## config.mk

```make
export PLATFORM = asap7
export DESIGN_NAME = soc_fifo_sclk
export DESIGN_NICKNAME = d
export VERILOG_FILES = /design/src/rtl/soc_fifo_sclk_pkg.sv /design/src/rtl/soc_fifo_sclk_ram.sv /design/src/rtl/soc_fifo_sclk.sv
export SDC_FILE = /design/constraint.sdc
export NUM_CORES = 1
export LEC_CHECK = 0
export BUFFER_PORTS_ARGS = -buffer_cell BUFx2_ASAP7_75t_R
export CORE_UTILIZATION = 60
export CORNER = WC
export CTS_BUF_LIST = BUFx8_ASAP7_75t_R
export DETAILED_ROUTE_END_ITERATION = 12
export HOLD_SLACK_MARGIN = 6.0
export PLACE_DENSITY = 0.91
export SYNTH_ARGS = -nofsm -noshare
export SYNTH_HDL_FRONTEND = slang
export SYNTH_SLANG_ARGS = --single-unit
```

## constraint.sdc

```tcl
# times in ps, capacitances in fF
create_clock -name clk -period 1110 [get_ports clk]
set_clock_uncertainty 5 [all_clocks]
set_input_delay 0 -clock clk [delete_from_list [all_inputs] [get_ports clk]]
set_output_delay 0 -clock clk [all_outputs]
set_load 5 [all_outputs]
```

## src/rtl/soc_fifo_sclk_pkg.sv

```systemverilog
// rtl/soc_fifo_sclk_pkg.sv - shared constants and default-threshold helpers for soc_fifo_sclk
package soc_fifo_sclk_pkg;

    localparam int AE_THR_DEFAULT = 1;

    // Default almost-full level: one entry short of capacity.
    function automatic int af_thr_default(input int aw);
        return (1 << aw) - 1;
    endfunction

    // Threshold range rules, shared by the top-level elaboration check.
    function automatic bit af_thr_ok(input int aw, input int thr);
        return (thr >= 1) && (thr <= (1 << aw));
    endfunction

    function automatic bit ae_thr_ok(input int aw, input int thr);
        return (thr >= 0) && (thr <= (1 << aw) - 1);
    endfunction

endpackage

```

## src/rtl/soc_fifo_sclk_ram.sv

```systemverilog
// rtl/soc_fifo_sclk_ram.sv - simple dual-port RAM with registered or asynchronous read
module soc_fifo_sclk_ram #(
    parameter int DW       = 8,
    parameter int AW       = 4,
    parameter int ASYNC_RD = 0
) (
    input  logic          clk,
    input  logic          rst,
    input  logic          we,
    input  logic [AW-1:0] waddr,
    input  logic [DW-1:0] wdata,
    input  logic          re,
    input  logic [AW-1:0] raddr,
    output logic [DW-1:0] rdata
);

    logic [DW-1:0] r_mem [1 << AW];
    logic [DW-1:0] r_rdata;

    // Write port; storage is never reset.
    always_ff @(posedge clk) begin
        if (we) begin
            r_mem[waddr] <= wdata;
        end
    end

    // Registered read port: captures the addressed word on re, otherwise holds.
    always_ff @(posedge clk) begin
        if (rst) begin
            r_rdata <= '0;
        end else if (re) begin
            r_rdata <= r_mem[raddr];
        end
    end

    assign rdata = (ASYNC_RD != 0) ? r_mem[raddr] : r_rdata;

endmodule

```

## src/rtl/soc_fifo_sclk.sv

```systemverilog
// rtl/soc_fifo_sclk.sv - single-clock FIFO with show-ahead option, count, thresholds and error flags
module soc_fifo_sclk
    import soc_fifo_sclk_pkg::*;
#(
    parameter int DW     = 8,
    parameter int AW     = 4,
    parameter int FWFT   = 0,
    parameter int AF_THR = af_thr_default(AW),
    parameter int AE_THR = AE_THR_DEFAULT
) (
    input  logic          clk,
    input  logic          rst,
    input  logic          flush,
    input  logic [DW-1:0] din,
    input  logic          push,
    input  logic          pop,
    output logic [DW-1:0] dout,
    output logic          full,
    output logic          empty,
    output logic          almost_full,
    output logic          almost_empty,
    output logic [AW:0]   count,
    output logic          ovf,
    output logic          udf,
    input  logic          err_clr
);

    localparam logic [AW:0] L_DEPTH = (AW+1)'(1 << AW);
    localparam logic [AW:0] L_AF    = (AW+1)'(AF_THR);
    localparam logic [AW:0] L_AE    = (AW+1)'(AE_THR);
    localparam logic [AW:0] L_ONE   = (AW+1)'(1);

    if (!af_thr_ok(AW, AF_THR)) begin : g_bad_af_thr
        $error("soc_fifo_sclk: AF_THR out of range 1..2**AW");
    end
    if (!ae_thr_ok(AW, AE_THR)) begin : g_bad_ae_thr
        $error("soc_fifo_sclk: AE_THR out of range 0..2**AW-1");
    end

    logic [AW:0] r_wptr;
    logic [AW:0] r_rptr;
    logic [AW:0] r_count;
    logic        r_full;
    logic        r_empty;
    logic        r_af;
    logic        r_ae;
    logic        r_ovf;
    logic        r_udf;

    logic        w_push_acc;
    logic        w_pop_acc;
    logic        w_we;
    logic        w_re;
    logic [AW:0] w_count_nxt;

    // Acceptance is judged on the registered flags; there is no bypass at either end.
    assign w_push_acc  = push & ~r_full;
    assign w_pop_acc   = pop & ~r_empty;
    assign w_we        = w_push_acc & ~rst & ~flush;
    assign w_re        = w_pop_acc & ~rst & ~flush;
    assign w_count_nxt = r_count + {{AW{1'b0}}, w_push_acc} - {{AW{1'b0}}, w_pop_acc};

    // Pointers, occupancy and flags, all derived from the next count so they never lag.
    always_ff @(posedge clk) begin
        if (rst) begin
            r_wptr  <= '0;
            r_rptr  <= '0;
            r_count <= '0;
            r_full  <= 1'b0;
            r_empty <= 1'b1;
            r_af    <= 1'b0;
            r_ae    <= 1'b1;
            r_ovf   <= 1'b0;
            r_udf   <= 1'b0;
        end else if (flush) begin
            r_wptr  <= '0;
            r_rptr  <= '0;
            r_count <= '0;
            r_full  <= 1'b0;
            r_empty <= 1'b1;
            r_af    <= ('0 >= L_AF);
            r_ae    <= ('0 <= L_AE);
        end else begin
            if (w_push_acc) begin
                r_wptr <= r_wptr + L_ONE;
            end
            if (w_pop_acc) begin
                r_rptr <= r_rptr + L_ONE;
            end
            r_count <= w_count_nxt;
            r_full  <= (w_count_nxt == L_DEPTH);
            r_empty <= (w_count_nxt == '0);
            r_af    <= (w_count_nxt >= L_AF);
            r_ae    <= (w_count_nxt <= L_AE);
            // A rejected request in the same cycle as err_clr leaves the flag set.
            r_ovf   <= (r_ovf & ~err_clr) | (push & r_full);
            r_udf   <= (r_udf & ~err_clr) | (pop & r_empty);
        end
    end

    soc_fifo_sclk_ram #(
        .DW       (DW),
        .AW       (AW),
        .ASYNC_RD (FWFT)
    ) u_ram (
        .clk   (clk),
        .rst   (rst),
        .we    (w_we),
        .waddr (r_wptr[AW-1:0]),
        .wdata (din),
        .re    (w_re),
        .raddr (r_rptr[AW-1:0]),
        .rdata (dout)
    );

    assign full         = r_full;
    assign empty        = r_empty;
    assign almost_full  = r_af;
    assign almost_empty = r_ae;
    assign count        = r_count;
    assign ovf          = r_ovf;
    assign udf          = r_udf;

endmodule
```

## asap7_excerpts/config.mk

```make
# Some lines of asap7/config.mk
# A value set with ?= is a default, which the design's own settings replace.
export DONT_USE_CELLS          = *x1p*_ASAP7* *xp*_ASAP7*
export DONT_USE_CELLS          += SDF* ICG*
export IO_PLACER_H             ?= M4
export IO_PLACER_V             ?= M5
export MIN_ROUTING_LAYER       ?= M2
export MIN_CLK_ROUTING_LAYER   ?= M4
export MAX_ROUTING_LAYER       ?= M7
```

## asap7_excerpts/tech.lef

```lef
# Some lines of asap7/lef/asap7_tech_1x_201209.lef
LAYER M1
  TYPE ROUTING ;
  DIRECTION VERTICAL ;
  PITCH 0.036 ;
  WIDTH 0.018 ;
END M1
LAYER M2
  TYPE ROUTING ;
  DIRECTION HORIZONTAL ;
  WIDTH 0.018 ;
  PITCH 0.045 0.036 ;
END M2
LAYER M3
  TYPE ROUTING ;
  DIRECTION VERTICAL ;
  PITCH 0.036 ;
  WIDTH 0.018 ;
END M3
LAYER M4
  TYPE ROUTING ;
  DIRECTION HORIZONTAL ;
  PITCH 0.048 ;
  WIDTH 0.024 ;
END M4
LAYER M5
  TYPE ROUTING ;
  DIRECTION VERTICAL ;
  PITCH 0.048 ;
  WIDTH 0.024 ;
END M5
LAYER M6
  TYPE ROUTING ;
  DIRECTION HORIZONTAL ;
  PITCH 0.064 ;
  WIDTH 0.032 ;
END M6
LAYER M7
  TYPE ROUTING ;
  DIRECTION VERTICAL ;
  PITCH 0.064 ;
  WIDTH 0.032 ;
  TYPE ROUTING ;
  DIRECTION VERTICAL ;
END M7
# Some lines of asap7/lef/asap7sc7p5t_28_R_1x_220121a.lef
SITE asap7sc7p5t
  CLASS CORE ;
  SIZE 0.054 BY 0.270 ;
END asap7sc7p5t
```

## asap7_excerpts/setRC.tcl

```tcl
# Some lines of asap7/setRC.tcl
# kohm/um and fF/um, for estimates until the routed wires are extracted.
set_layer_rc -layer M2 -resistance 4.62311E-02 -capacitance 1.84542E-01
set_layer_rc -layer M3 -resistance 3.63251E-02 -capacitance 1.53955E-01
set_layer_rc -layer M4 -resistance 2.03083E-02 -capacitance 1.89434E-01
set_layer_rc -layer M5 -resistance 1.93005E-02 -capacitance 1.71593E-01
set_layer_rc -layer M6 -resistance 1.18619E-02 -capacitance 1.76146E-01
set_layer_rc -layer M7 -resistance 1.25311E-02 -capacitance 1.47030E-01
set_wire_rc -signal -resistance 3.23151E-02 -capacitance 1.73323E-01
set_wire_rc -clock -resistance 5.13971E-02 -capacitance 1.44549E-01
```

## asap7_excerpts/cells.lib

```liberty
/* An excerpt, not the whole library; the values are those that the flow read. Cells: for some kinds
   of gate, the type with the most instances after synthesis of run 1. Some cells of the worst setup
   path after layout of run 1 are included. Some of that path's arcs have their delay table, in
   full. Of an arc's conditions, only those that set its delay on the path are kept. The other
   tables are samples, cut to their first index points. All files have the units and conditions of
   the first. Everything else is left out. */
/* asap7/lib/NLDM/asap7sc7p5t_AO_RVT_SS_nldm_211120.lib.gz */
library (asap7sc7p5t_AO_RVT_SS_nldm_211120) {
  delay_model : table_lookup;
  capacitive_load_unit (1,ff);
  leakage_power_unit : "1pW";
  time_unit : "1ps";
  voltage_unit : "1V";
  nom_temperature : 100;
  nom_voltage : 0.63;
  operating_conditions (PVT_0P63V_100C) {
    process : 1;
    temperature : 100;
    voltage : 0.63;
  }
  cell (AO21x1_ASAP7_75t_R) {
    area : 0.08748;
    leakage_power () {
      value : 1595.57;
    }
    pin (Y) {
      direction : output;
      function : "(A1 * A2) + (B)";
    }
    pin (A1) {
      direction : input;
      capacitance : 0.514506;
      rise_capacitance : 0.514506;
      fall_capacitance : 0.50706;
    }
    pin (A2) {
      direction : input;
      capacitance : 0.528252;
      rise_capacitance : 0.528014;
      fall_capacitance : 0.528252;
    }
    pin (B) {
      direction : input;
      capacitance : 0.529141;
      rise_capacitance : 0.525341;
      fall_capacitance : 0.529141;
    }
  }
}
/* asap7/lib/NLDM/asap7sc7p5t_SEQ_RVT_SS_nldm_220123.lib */
library (asap7sc7p5t_SEQ_RVT_SS_nldm_220123) {
  power_lut_template (passive_power_template_7x1) {
    variable_1 : input_transition_time;
  }
  cell (DFFHQNx1_ASAP7_75t_R) {
    area : 0.2916;
    leakage_power () {
      value : 3148.24;
    }
    pin (QN) {
      direction : output;
      function : "IQN";
    }
    pin (CLK) {
      direction : input;
      capacitance : 0.446638;
      rise_capacitance : 0.446567;
      fall_capacitance : 0.446638;
      internal_power () {
        when : "(!D * !QN)";
        fall_power (passive_power_template_7x1) {
          index_1 ("5, 10, 20");
          values ( \
            "0.451302, 0.449199, 0.445102" \
          );
        }
      }
    }
    pin (D) {
      direction : input;
      capacitance : 0.524726;
      rise_capacitance : 0.524726;
      fall_capacitance : 0.518657;
    }
    ff (IQN,IQNN) {
      clocked_on : "CLK";
      next_state : "!D";
    }
  }
}
/* asap7/lib/NLDM/asap7sc7p5t_SIMPLE_RVT_SS_nldm_211120.lib.gz */
library (asap7sc7p5t_SIMPLE_RVT_SS_nldm_211120) {
  lu_table_template (delay_template_7x7_x1) {
    variable_1 : input_net_transition;
    variable_2 : total_output_net_capacitance;
  }
  power_lut_template (power_template_7x7_x1) {
    variable_1 : input_transition_time;
    variable_2 : total_output_net_capacitance;
  }
  cell (AND4x1_ASAP7_75t_R) {
    area : 0.10206;
    pin (Y) {
      direction : output;
      function : "(A * B * C * D)";
      timing () {
        related_pin : "D";
        timing_sense : positive_unate;
        timing_type : combinational;
        cell_rise (delay_template_7x7_x1) {
          index_1 ("5, 10, 20, 40, 80, 160, 320");
          index_2 ("0.72, 1.44, 2.88, 5.76, 11.52, 23.04, 46.08");
          values ( \
            "43.3914, 49.9069, 60.9127, 80.4772, 117.769, 191.556, 338.79", \
            "44.5257, 51.027, 62.0362, 81.602, 118.901, 192.684, 339.922", \
            "46.4281, 52.9465, 63.9305, 83.499, 120.806, 194.587, 341.828", \
            "49.7909, 56.275, 67.2258, 86.797, 124.097, 197.876, 345.118", \
            "55.1889, 61.8948, 73.0476, 92.7274, 130.075, 203.869, 351.122", \
            "63.6365, 70.4757, 81.997, 101.987, 139.692, 213.554, 360.796", \
            "76.2122, 83.6439, 95.6035, 116.203, 154.206, 228.543, 376.109" \
          );
        }
      }
    }
    pin (A) {
      direction : input;
      capacitance : 0.553061;
      rise_capacitance : 0.552403;
      fall_capacitance : 0.553061;
    }
    pin (B) {
      direction : input;
      capacitance : 0.510941;
      rise_capacitance : 0.510941;
      fall_capacitance : 0.502132;
    }
    pin (C) {
      direction : input;
      capacitance : 0.507309;
      rise_capacitance : 0.507309;
      fall_capacitance : 0.496968;
    }
    pin (D) {
      direction : input;
      capacitance : 0.526481;
      rise_capacitance : 0.526481;
      fall_capacitance : 0.514802;
    }
  }
  cell (FAx1_ASAP7_75t_R) {
    area : 0.20412;
    pin (CON) {
      direction : output;
      function : "(!A * !B) + (!A * !CI) + (!B * !CI)";
      timing () {
        related_pin : "CI";
        timing_sense : negative_unate;
        timing_type : combinational;
        when : "(!A * B)";
        cell_rise (delay_template_7x7_x1) {
          index_1 ("5, 10, 20, 40, 80, 160, 320");
          index_2 ("0.72, 1.44, 2.88, 5.76, 11.52, 23.04, 46.08");
          values ( \
            "27.9516, 37.3704, 55.892, 92.704, 166.124, 312.832, 606.115", \
            "29.31, 38.8267, 57.3897, 94.336, 167.778, 314.371, 607.774", \
            "32.0129, 41.5366, 60.1928, 97.097, 170.549, 317.345, 610.632", \
            "38.159, 47.5405, 66.3862, 103.154, 176.615, 323.43, 616.578", \
            "48.9991, 60.1423, 78.7871, 115.905, 189.378, 335.944, 628.896", \
            "62.8874, 77.562, 102.234, 142.413, 215.432, 362.049, 653.64", \
            "81.2644, 100.136, 133.055, 185.991, 268.186, 413.807, 706.208" \
          );
        }
      }
    }
    pin (SN) {
      direction : output;
      function : "(A * B * !CI) + (A * !B * CI) + (!A * B * CI) + (!A * !B * !CI)";
    }
    pin (A) {
      direction : input;
      capacitance : 1.68142;
      rise_capacitance : 1.68142;
      fall_capacitance : 1.67812;
    }
    pin (B) {
      direction : input;
      capacitance : 1.83977;
      rise_capacitance : 1.83875;
      fall_capacitance : 1.83977;
    }
    pin (CI) {
      direction : input;
      capacitance : 1.3961;
      rise_capacitance : 1.3915;
      fall_capacitance : 1.3961;
    }
  }
  cell (NAND2x1_ASAP7_75t_R) {
    area : 0.08748;
    leakage_power () {
      value : 1019.9;
    }
    pin (Y) {
      direction : output;
      function : "(!A) + (!B)";
      internal_power () {
        related_pin : "B";
        rise_power (power_template_7x7_x1) {
          index_1 ("5, 10, 20");
          index_2 ("0.72, 1.44");
          values ( \
            "0.154834, 0.159677", \
            "0.148475, 0.154539", \
            "0.143537, 0.146808" \
          );
        }
      }
    }
    pin (A) {
      direction : input;
      capacitance : 0.924899;
      rise_capacitance : 0.924899;
      fall_capacitance : 0.89242;
    }
    pin (B) {
      direction : input;
      capacitance : 0.924444;
      rise_capacitance : 0.924352;
      fall_capacitance : 0.924444;
    }
  }
  cell (NOR2x1_ASAP7_75t_R) {
    area : 0.08748;
    leakage_power () {
      value : 1352.53;
    }
    pin (Y) {
      direction : output;
      function : "(!A * !B)";
    }
    pin (A) {
      direction : input;
      capacitance : 0.940205;
      rise_capacitance : 0.913092;
      fall_capacitance : 0.940205;
    }
    pin (B) {
      direction : input;
      capacitance : 0.955654;
      rise_capacitance : 0.955654;
      fall_capacitance : 0.953931;
    }
  }
  cell (XNOR2x2_ASAP7_75t_R) {
    area : 0.16038;
    pin (Y) {
      direction : output;
      function : "(A * B) + (!A * !B)";
      timing () {
        related_pin : "B";
        timing_sense : positive_unate;
        timing_type : combinational;
        when : "A";
        cell_rise (delay_template_7x7_x1) {
          index_1 ("5, 10, 20, 40, 80, 160, 320");
          index_2 ("1.44, 2.88, 5.76, 11.52, 23.04, 46.08, 92.16");
          values ( \
            "32.1837, 38.1384, 48.4135, 67.461, 104.63, 178.543, 326.075", \
            "33.7232, 39.672, 49.9538, 68.9889, 106.167, 180.082, 327.624", \
            "36.9733, 42.9081, 53.1802, 72.2379, 109.414, 183.314, 330.882", \
            "43.8652, 49.7639, 60.0391, 79.0827, 116.273, 190.206, 337.759", \
            "54.8798, 60.9128, 71.2722, 90.3092, 127.517, 201.46, 349.042", \
            "70.0114, 76.3392, 86.8709, 105.991, 143.337, 217.29, 364.878", \
            "90.5621, 97.5986, 108.592, 128.086, 165.301, 239.427, 387.17" \
          );
        }
      }
    }
    pin (A) {
      direction : input;
      capacitance : 0.902191;
      rise_capacitance : 0.901377;
      fall_capacitance : 0.902191;
    }
    pin (B) {
      direction : input;
      capacitance : 0.858791;
      rise_capacitance : 0.858791;
      fall_capacitance : 0.773648;
    }
  }
}
```

---- After elaboration in Yosys (flattened, before gate mapping) ----
Memories as Yosys holds them, arrays and structs flattened. A register that Yosys moved wholly into a read port is not among the register bits.
Index checks and enable logic that the tools add are counted.
cells by class
  add/sub/neg operators ................... 4
  magnitude comparators ................... 2
  equality and inequality tests ........... 1
  multiplexer cells ....................... 2
  bitwise logic cells ..................... 17
  reductions and logical operators ........ 2
operators with widths
  cell                                                                               number
  5-bit by 1-bit adder with 5-bit output (second input constant)                     2
  1-bit AND                                                                          10
  5-bit by 1-bit adder with 5-bit output                                             1
  5-bit equality test (second input constant)                                        1
  5-bit by 4-bit >= comparator with 1-bit output (second input constant)             1
  5-bit by 1-bit less-or-equal comparator with 1-bit output (second input constant)  1
  5-bit zero test                                                                    1
  1-bit inverter                                                                     5
  5-bit by 1-bit subtractor with 5-bit output                                        1
  1-bit 2-to-1 mux                                                                   2
  1-bit bitwise OR                                                                   2
  2-bit OR reduction                                                                 1
storage, ports and cells
  register bits after elaboration ......... 21
  RAM bits ................................ 128
  input bits .............................. 14
  word-level logic and storage cells ...... 38
  memories ................................ 1
memory list
  memory       words  width  rd ports  clocked after Yosys merged registers in  wr ports  line                     source
  u_ram.r_mem  16     8      1         1                                        1         soc_fifo_sclk_ram.sv:17  logic [DW-1:0] r_mem [1 << AW];

---- Longest topological paths before layout ----
Gate-level depths: netlist of run 1.
  depth after elaboration ................. 6
  gate-level depth with buffers ........... 9
  mapped depth without buffers ............ 9

---- Hierarchy ----
Synthesis of run 1 repeated with hierarchy kept, for this count alone.
second synthesis, totals
  cell total of the unflattened synthesis .. 820
  area, all modules ....................... 106.026 µm²
by module, submodules not included
  module             instances  cells an instance  area each (µm²)  seq. area each (µm²)
  soc_fifo_sclk_ram  1          712                92.087           39.658
  soc_fifo_sclk      1          108                13.938           5.540

---- Worst setup path after synthesis of run 1 ----
Ideal clock, no wire load.
  path kind ............................... reg2reg
  from .................................... reg r_full (netlist: full)
  to ...................................... reg r_full (netlist: full)
  library setup time ...................... 29.4 ps
  arrival ................................. 511.7 ps
  required time ........................... 1075.6 ps
  slack ................................... 563.8 ps
  cell stages (with the launch flop) ...... 10
  cell sequence ........................... DFFHQNx1 NAND2x1 XNOR2x2 NOR2x1 FAx1 XNOR2x2 XNOR2x2 NOR2x1 AND4x1 AND3x1
between the ends
  longest elaborated chain between the ends .. 5
RTL lines
  element                                      line                 source
  from (decl)                                  soc_fifo_sclk.sv:43  logic r_full;
  from (signal assigned)                       soc_fifo_sclk.sv:91  r_full <= (w_count_nxt == L_DEPTH);
  1-bit inverter                               soc_fifo_sclk.sv:57  assign w_push_acc = push & ~r_full;
  1-bit AND                                    soc_fifo_sclk.sv:57
  5-bit by 1-bit adder with 5-bit output       soc_fifo_sclk.sv:61  assign w_count_nxt = r_count + {{AW{1'b0}}, w_push_acc} - {{AW{1'b0}}, w_pop_acc};
  5-bit by 1-bit subtractor with 5-bit output  soc_fifo_sclk.sv:61
  5-bit equality test                          soc_fifo_sclk.sv:91
No other way between the ends.
A chain may end at the register's enable or synchronous reset.

---- Worst setup path in the final report of run 1 ----
Ends and elaborated chain as after synthesis.

---- Cells and area after synthesis of run 1, for the excerpt's cell types ----
instances and area
  cell                           number  area (µm²)
  DFFHQNx1                       155     45.198
  NAND2x1                        138     12.072
  AO21x1                         99      8.661
  NOR2x1                         69      6.036
  AND4x1                         29      2.960
  XNOR2x2                        11      1.764
  FAx1                           1       0.204
  types not in the excerpt (26)  335     30.924
  all cells                      837     107.819

---- Worst setup path after layout of run 1, arc by arc ----
Extracted parasitics: loads include the wires, and delays are computed at the effective capacitance, not at the whole load.
launch
  path kind ............................... reg2reg
  launch clock arrival .................... 90.6 ps
arcs
  cell      timing arc  transitions   input wire delay (ps)  input transition (ps)  fanout  load capacitance (fF)  cell delay (ps)  output arrival (ps)
  DFFHQNx1  CLK -> QN   rise -> fall  0.0                    25.2                   4       3.23                   99.8             190.4
  NAND2x1   A -> Y      fall -> rise  0.2                    58.8                   7       5.67                   66.7             257.2
  XNOR2x2   B -> Y      rise -> rise  0.8                    97.8                   3       3.07                   64.9             322.9
  NOR2x1    B -> Y      rise -> fall  0.3                    32.8                   1       1.53                   23.9             347.2
  FAx1      CI -> CON   fall -> rise  0.1                    39.5                   3       2.56                   61.9             409.3
  XNOR2x2   B -> Y      rise -> rise  0.1                    112.6                  1       0.94                   58.9             468.3
  XNOR2x2   B -> Y      rise -> fall  0.1                    19.2                   3       2.37                   59.3             527.7
  NOR2x1    B -> Y      fall -> rise  0.1                    25.6                   1       0.64                   17.1             544.8
  AND4x1    D -> Y      rise -> rise  0.1                    20.1                   3       1.77                   55.4             600.3
  AND3x1    C -> Y      rise -> rise  0.1                    37.9                   1       0.59                   39.7             640.1
end of the path
  arrival ................................. 640.2 ps
  required time ........................... 1180.0 ps
  slack ................................... 539.8 ps

==> results by group, run 1 <==
Route
  • DRT iter0 DRCs: 156
  • DR WL/cell: 2.06 um
  • Routed Antenna Nets: 0
  • Via count: 7157
  • Final wirelength: 1980 um
  • Via density: 7.43
  • First-pass DRT Iterations: 4
  • DRC: 0

CTS
  • Max Root-Sink Buffers: 2
  • CTS clk-pin slew, worst paths: 25 ps
  • CTS Root Cell: BUFx8
  • CTS tree: built
  • Htree depth: 4
  • Worst-skew pair later-pin latency: 92 ps
  • Cts bufs inserted: 17
  • Postcts setup bufs: 0
  • Clock sink total: 155

Power
  • Logic gate share of total power: 10.2%
  • LEAKAGE: 1430 nW
  • Cell Int Power: 0.000201 W
  • Max VDD drop: 1.16 mV
  • Clock power share: 35.5%
  • PwrDens: 2350 nW/um^2
  • Seq pwr share: 54.4%
  • Switching power: 0.0000638 W
  • Final Power: 0.000266 W
  • Switching Share: 23.9%

Worst setup path
  • Critical Path End Type: flop
  • Crit Path Category: reg -> reg
  • CP required: 1180 ps
  • CP Cell Sequence: NAND2x1 > XNOR2x2 > NOR2x1 > FAx1 > XNOR2x2 > XNOR2x2 > NOR2x1 > AND4x1 > AND3x1
  • CP max FO: 7
  • Worst r2r src: full
  • CP max-delay cell: DFFHQNx1
  • Crit path arrival time: 640 ps
  • Crit path launch type: flop
  • CP max stage delay: 100 ps
  • Most frequent CP cell: XNOR2x2
  • R2R cell count: 9
  • CP Launch Point: full

Global routing
  • Largest net degree at the start of global routing: 61
  • Total track usage: 10.2%
  • First-pass GRT wire length: 3160 um
  • Congestion Overflow GR: 0
  • Number of global-route vias before repair: 6509

Placement
  • I/O Buffers: 32
  • Area after DPL: 107 um^2
  • Post-detail-place hpwl: 1270 um
  • Placer's final routability congestion estimate: 0.557

Timing
  • Minimum clock period: 570 ps
  • Worst-margin pin slew: 279 ps
  • Max_slew headroom: 13.0%
  • RSZ-0062 raised after global routing: no
  • # setup viols final: 0
  • Fmax: 1750 MHz
  • Fin crit share: 51.4%
  • Final Hold Viols: 0
  • Count of pins over their slew limit: 0
  • Total negative slack: 0 ps

Floorplan
  • Total die area: 237 um^2
  • Starting density of the core: 61.1%
  • Die Ht: 15.4 um
  • Floorplan row count: 49
  • I/O pin count: 33
  • Core area: 176 um^2
  • Die X: 15.4 um

Synthesis
  • Cell count after synthesis: 837
  • Post-synthesis xor/xnor area fraction: 1.64%
  • Top-area cell type share of the netlist area: 41.9%
  • Most frequent cell after synthesis: DFFHQNx1
  • Library cells used by synthesis: 33
  • Synth area leaders: DFFHQNx1 (42%), NAND2x1 (11%), AO21x1 (8.0%)
  • Syn Nets: 852
  • Simple-gate share of the synthesized area: 28.0%
  • Ys Warns: 1
  • Most common library cells after synthesis: DFFHQNx1 (155), NAND2x1 (138), AO21x1 (99)
  • Main combinational cell family by area after synthesis: simple AND/OR/NAND/NOR gates
  • Cell taking the most area after synthesis: DFFHQNx1
  • FFs w/ async S/R, synth: 0%
  • Mapped cell area: 108 um^2
  • Ys flop type: DFFHQNx1
  • #FFs+latches synth: 155
  • Adder-cell area share of the yosys netlist: 0.189%
  • Register area share after synthesis: 41.9%
  • Syn_area_per_cell: 0.129 um^2
  • Compound-Gate Fraction of Synth Area: 20.2%

Finish
  • Area of the multi-input gates: 53.9 um^2
  • Post-route cell area: 113 um^2
  • FILL cells: 858
  • Share of layout cells above drive strength 1: 25.4%
  • # diodes: 0
  • P&R area growth vs syn: 5.11%
  • Register area: 45.2 um^2
  • # nets final: 867

Job
  • Max-cap viol count: 0

Min path
  • Hold path start: din[2]
  • Hold/Removal Path Class: in -> reg
  • Hold path depth: 3

Run status
  • Status: finished, final reports clean
metrics by stage:
step	util (%)	cells	hold WS [ps]	setup slack [ps]
floorplan	-	837	7.72	564
global placement	60.8	905	36.1	544
detailed placement	60.8	905	37.3	539
CTS	64.2	962	6.04	542
global route	64.2	963	6.40	521
finish	64.2	963	8.00	540
registers in the layout (all words and copies together), names as in the netlist:
register,cells
u_ram.rdata,8
almost_full,1
almost_empty,1
count,5
udf,1
full,1
u_ram.r_mem,128
r_rptr,4
empty,1
r_wptr,4
ovf,1
critical path: cells and delay by family (launching register included):
kind / cells / cell delay [ps]
xor gates and xnor gates: 3 / 183
adders and majority gates: 1 / 62
DFF: 1 / 100
and+or+nand+nor: 5 / 203
layout make-up:
| class | instances | share of cell area (%) |
|---|---|---|
| inverters | 60 | 2.38 |
| well taps | 98 | 2.52 |
| repair buffers | 62 | 4.00 |
| clock buffers | 19 | 2.93 |
| clock inverters | 13 | 0.708 |
| multi-input cells | 556 | 47.5 |
| flip-flops and latches | 155 | 39.9 |
layer usage:
| layer | wire [um] | global-route usage (%) |
|---|---|---|
| M2 | 751 | 24.1 |
| M3 | 986 | 20.7 |
| M4 | 209 | 2.66 |
| M5 | 35 | 2.12 |
| M6 | 0 | 0 |
| M7 | 0 | 0 |
placed cells by master, fill, tap and decap left out:
master,netlist,layout
AOI211x1,1,1
BUFx8,0,19
AOI21x1,2,2
AND5x2,2,2
AOI22x1,6,6
OA21x2,35,35
NAND2x1,138,138
INVx1,57,62
AND4x1,29,29
OR3x1,19,19
OR5x1,1,1
AO221x1,2,2
FAx1,1,1
INVx5,0,1
BUFx3,22,1
OR4x1,6,6
AND5x1,1,1
INVx3,1,5
OR2x2,2,2
OAI21x1,38,38
AO21x2,2,2
AND3x1,14,14
NOR2x1,69,69
INVx4,0,1
AND4x2,1,1
DFFHQNx1,155,154
BUFx2,31,61
NAND3x1,3,3
OA211x2,27,27
DFFHQNx3,0,1
AO21x1,99,99
XNOR2x2,11,11
INVx2,2,4
AND2x2,46,46
OA33x2,1,1
final timing paths:
path                        endpoint  slack (ps)
setup / recovery                full         540
hold / removal     u_ram.r_mem[4][2]           8
setup reg to reg                full         540
hold reg to reg   u_ram.r_mem[10][3]          71
power groups by stage:
stage | Combinational [W] | Clock [W] | Sequential (W)
global placement | 0.0000254 | 0 | 0.000149
floorplan | 0.0000233 | 0 | 0.000148
CTS | 0.0000270 | 0.0000943 | 0.000145
finish | 0.0000271 | 0.0000944 | 0.000145
detailed placement | 0.0000257 | 0 | 0.000149
global route | 0.0000283 | 0.0000984 | 0.000145
cell families after synthesis:
| group | Yosys count |
|---|---|
| compound gates | 213 |
| xor+xnor | 11 |
| fa+ha+maj | 1 |
| buf+inv | 126 |
| flops | 155 |
| simple gates | 331 |
timing repair:
item / CTS / global route
resized for setup: 0 / 0
endpoints found under the hold margin: 136 / 2
hold buffers: 25 / 1
(Power assumes the default switching activity.)
==> run 2, diff against run 1 <==
Settings changed: CORE_UTILIZATION 60 to 57.
Clock period 1110 ps to 490 ps, I/O delays scaled along.
==> run 2 against run 1 <==
Effect of this change: the flow now finishes with violations (setup timing); sequential share of layout area fell by 1.2 points; first-iteration DRC count fell by 21%; sequential power rose by 130%; global-route usage fell by 0.083 points; wire length rose by 0.71%; maximum frequency rose by 12%; clock power rose by 140%; via count rose by 1.5%; combinational power rose by 140%; cell area rose by 3.2%; critical path depth did not move; non-clock buffer count rose by 38; critical endpoint unchanged; highest routed layer unchanged.
==> results by group, run 2 (synthesized netlist as in run 1, its figures left out) <==
Route
  • DRT iter0 DRCs: 123 (was 156)
  • Final wirelength: 2000 um (was 1980 um)
  • Via density: 7.25 (was 7.43)
  • DR WL/cell: 1.99 um (was 2.06 um)
  • DRC: 0 (unchanged)
  • Routed Antenna Nets: 0 (unchanged)
  • M3 wire length: 1020 um (was 986 um)
  • First-pass DRT Iterations: 4 (unchanged)
  • M2 WL: 723 um (was 751 um)
  • Via count: 7262 (was 7157)
  • M4 Wirelength: 222 um (was 209 um)

Min path
  • Hold/Removal Path Class: in -> reg (unchanged)
  • Hold path start: din[7] (was din[2])

Finish
  • FILL cells: 837 (was 858)
  • Non-Filler Instances: 1002 (was 963)
  • Commonest cells after routing, fill and taps aside: DFFHQNx1 (154), NAND2x1 (137), AO21x1 (99) (was DFFHQNx1 (154), NAND2x1 (138), AO21x1 (99))
  • Biggest register: u_ram.r_mem (unchanged)
  • Max FFs per register: 128 (unchanged)
  • Share of layout cells above drive strength 1: 29.0% (was 25.4%)
  • # diodes: 0 (unchanged)
  • Leading cell type in the layout, fill and taps excluded: DFFHQNx1 (unchanged)
  • P&R area growth vs syn: 8.44% (was 5.11%)
  • # nets final: 905 (was 867)

Timing
  • Max_slew headroom: 50.4% (was 13.0%)
  • Final setup margin: -20.5 ps (was 540 ps)
  • Final Hold Viols: 0 (unchanged)
  • Minimum clock period: 510 ps (was 570 ps)
  • Fin crit share: 104% (was 51.4%)
  • RSZ-0062 raised after global routing: yes (was no)
  • Worst-margin pin slew: 159 ps (was 279 ps)
  • Fmax: 1960 MHz (was 1750 MHz)
  • # setup viols final: 3 (was 0)
  • Count of pins over their slew limit: 0 (unchanged)

Run status
  • Failing checks: setup timing
  • Status: complete, but fails checks (was finished, final reports clean)

CTS
  • CTS resizes: 0 (unchanged)
  • Cts bufs inserted: 17 (unchanged)
  • CTS clk-pin slew, worst paths: 25 ps (about the same)
  • Worst-skew pair later-pin latency: 92 ps (about the same)
  • Htree depth: 4 (unchanged)
  • CTS Root Cell: BUFx8 (unchanged)
  • Max Root-Sink Buffers: 2 (unchanged)
  • CTS tree: built (unchanged)
  • Clock sink total: 155 (unchanged)

Floorplan
  • Total die area: 248 um^2 (was 237 um^2)
  • Die Ht: 15.8 um (was 15.4 um)
  • I/O pin count: 33 (unchanged)
  • Die X: 15.8 um (was 15.4 um)
  • Core area: 185 um^2 (was 176 um^2)
  • Floorplan row count: 50 (was 49)
  • Starting density of the core: 58.2% (was 61.1%)

Job
  • Max-cap viol count: 0 (unchanged)

Worst setup path
  • CP Launch Point: empty (was full)
  • Crit path arrival time: 581 ps (was 640 ps)
  • Worst r2r src: empty (was full)
  • CP max FO: 3 (was 7)
  • Crit Path Category: reg -> reg (unchanged)
  • Crit path launch type: flop (unchanged)
  • CP required: 560 ps (was 1180 ps)
  • Critical Path End Type: flop (unchanged)

Global routing
  • Number of global-route vias before repair: 6909 (was 6509)
  • Largest net degree at the start of global routing: 67 (was 61)
  • Congestion Overflow GR: 0 (unchanged)
  • Total track usage: 10.1% (was 10.2%)
  • First-pass GRT wire length: 3210 um (was 3160 um)

Power
  • Clock power share: 37.1% (was 35.5%)
  • Switching power: 0.000143 W (was 0.0000638 W)
  • Seq pwr share: 52.6% (was 54.4%)
  • LEAKAGE: 1530 nW (was 1430 nW)
  • Max VDD drop: 2.20 mV (was 1.16 mV)
  • Switching Share: 23.0% (was 23.9%)
  • PwrDens: 5310 nW/um^2 (was 2350 nW/um^2)
  • Logic gate share of total power: 10.3% (was 10.2%)
  • Cell Int Power: 0.000477 W (was 0.000201 W)

Placement
  • Post-detail-place hpwl: 1310 um (was 1270 um)
  • Post-place setup slack: -16.2 ps (was 539 ps)
  • I/O Buffers: 32 (unchanged)
  • Number of cells after detailed placement: 942 (was 905)
  • Placer's final routability congestion estimate: 0.581 (was 0.557)
run 2: changes by cell type in the layout (fill, tap and decap cells not counted), sizes merged:
cell and delta:
BUF +42, INV -5
run 2: worst max-delay path: stages (launching register included):
cell      delay (ps)
DFFHQNx1          89
NAND2x1           37
XNOR2x2           63
NOR2x1            22
FAx1              45
XNOR2x2           57
XNOR2x2           57
NOR2x1            17
AND4x1            58
AND3x1            42
run 2: worst paths after layout:
| check | endpoint | depth (start not counted) | slack (ps) |
|---|---|---|---|
| worst max-delay path | full | 9 | -20 |
| worst min-delay path | u_ram.r_mem[4][7] | 3 | 9 |
| worst min register to register | u_ram.r_mem[10][5] | 1 | 71 |
| worst max register to register | full | 9 | -20 |
run 2: final cells by class:
| type | count | area (um^2) | share of cell area, % |
|---|---|---|---|
| Tap cell | 100 | 2.92 | 2.49 |
| Timing Repair Buffer | 100 | 7.60 | 6.50 |
| Multi-Input combinational cell | 556 | 53.9 | 46.1 |
| Clock buffer | 23 | 4.02 | 3.44 |
| Clock inverter | 8 | 0.510 | 0.436 |
| Inverter | 60 | 2.70 | 2.31 |
| Sequential cell | 155 | 45.2 | 38.7 |
run 2: power by group through the flow:
stage / logic [W] / registers (W) / clock network, W
after floorplan: 0.0000517 / 0.000335 / 0
after global placement: 0.0000590 / 0.000336 / 0
after detailed placement: 0.0000601 / 0.000336 / 0
after CTS: 0.0000633 / 0.000327 / 0.000230
after global routing: 0.0000668 / 0.000327 / 0.000240
final: 0.0000640 / 0.000327 / 0.000230
run 2: routing by layer:
layer | up-vias | part of all wire (%) | track usage, %
M1 | 2873 | - | -
M2 | 3928 | 36 | 22.5
M3 | 419 | 51 | 21.2
M4 | 42 | 11 | 3.08
M5 | 0 | 1.4 | 2.11
M6 | 0 | 0 | 0
M7 | - | 0 | 0
run 2: per-stage QoR:
step | instance area, um^2 | total power (W) | utilization, % | TNS [ps] | hold slack, ps
after floorplan | 108 | 0.000387 | - | -97.5 | 7.72
after global placement | 110 | 0.000395 | 59.6 | -3.78 | 37.8
after detailed placement | 110 | 0.000396 | 59.6 | -31.2 | 39.3
after CTS | 117 | 0.000620 | 63.1 | -19.8 | 8.07
after global routing | 117 | 0.000634 | 63.1 | -99.8 | 6.37
final | 117 | 0.000621 | 63.1 | -45.1 | 8.85
run 2: what timing repair did:
item / in CTS / in global routing
endpoints found under the hold margin: 132 / 0
setup buffers: 1 / 1
setup endpoints to repair: 3 / 4
pin swaps: 1 / 2
hold buffers: 27 / 0
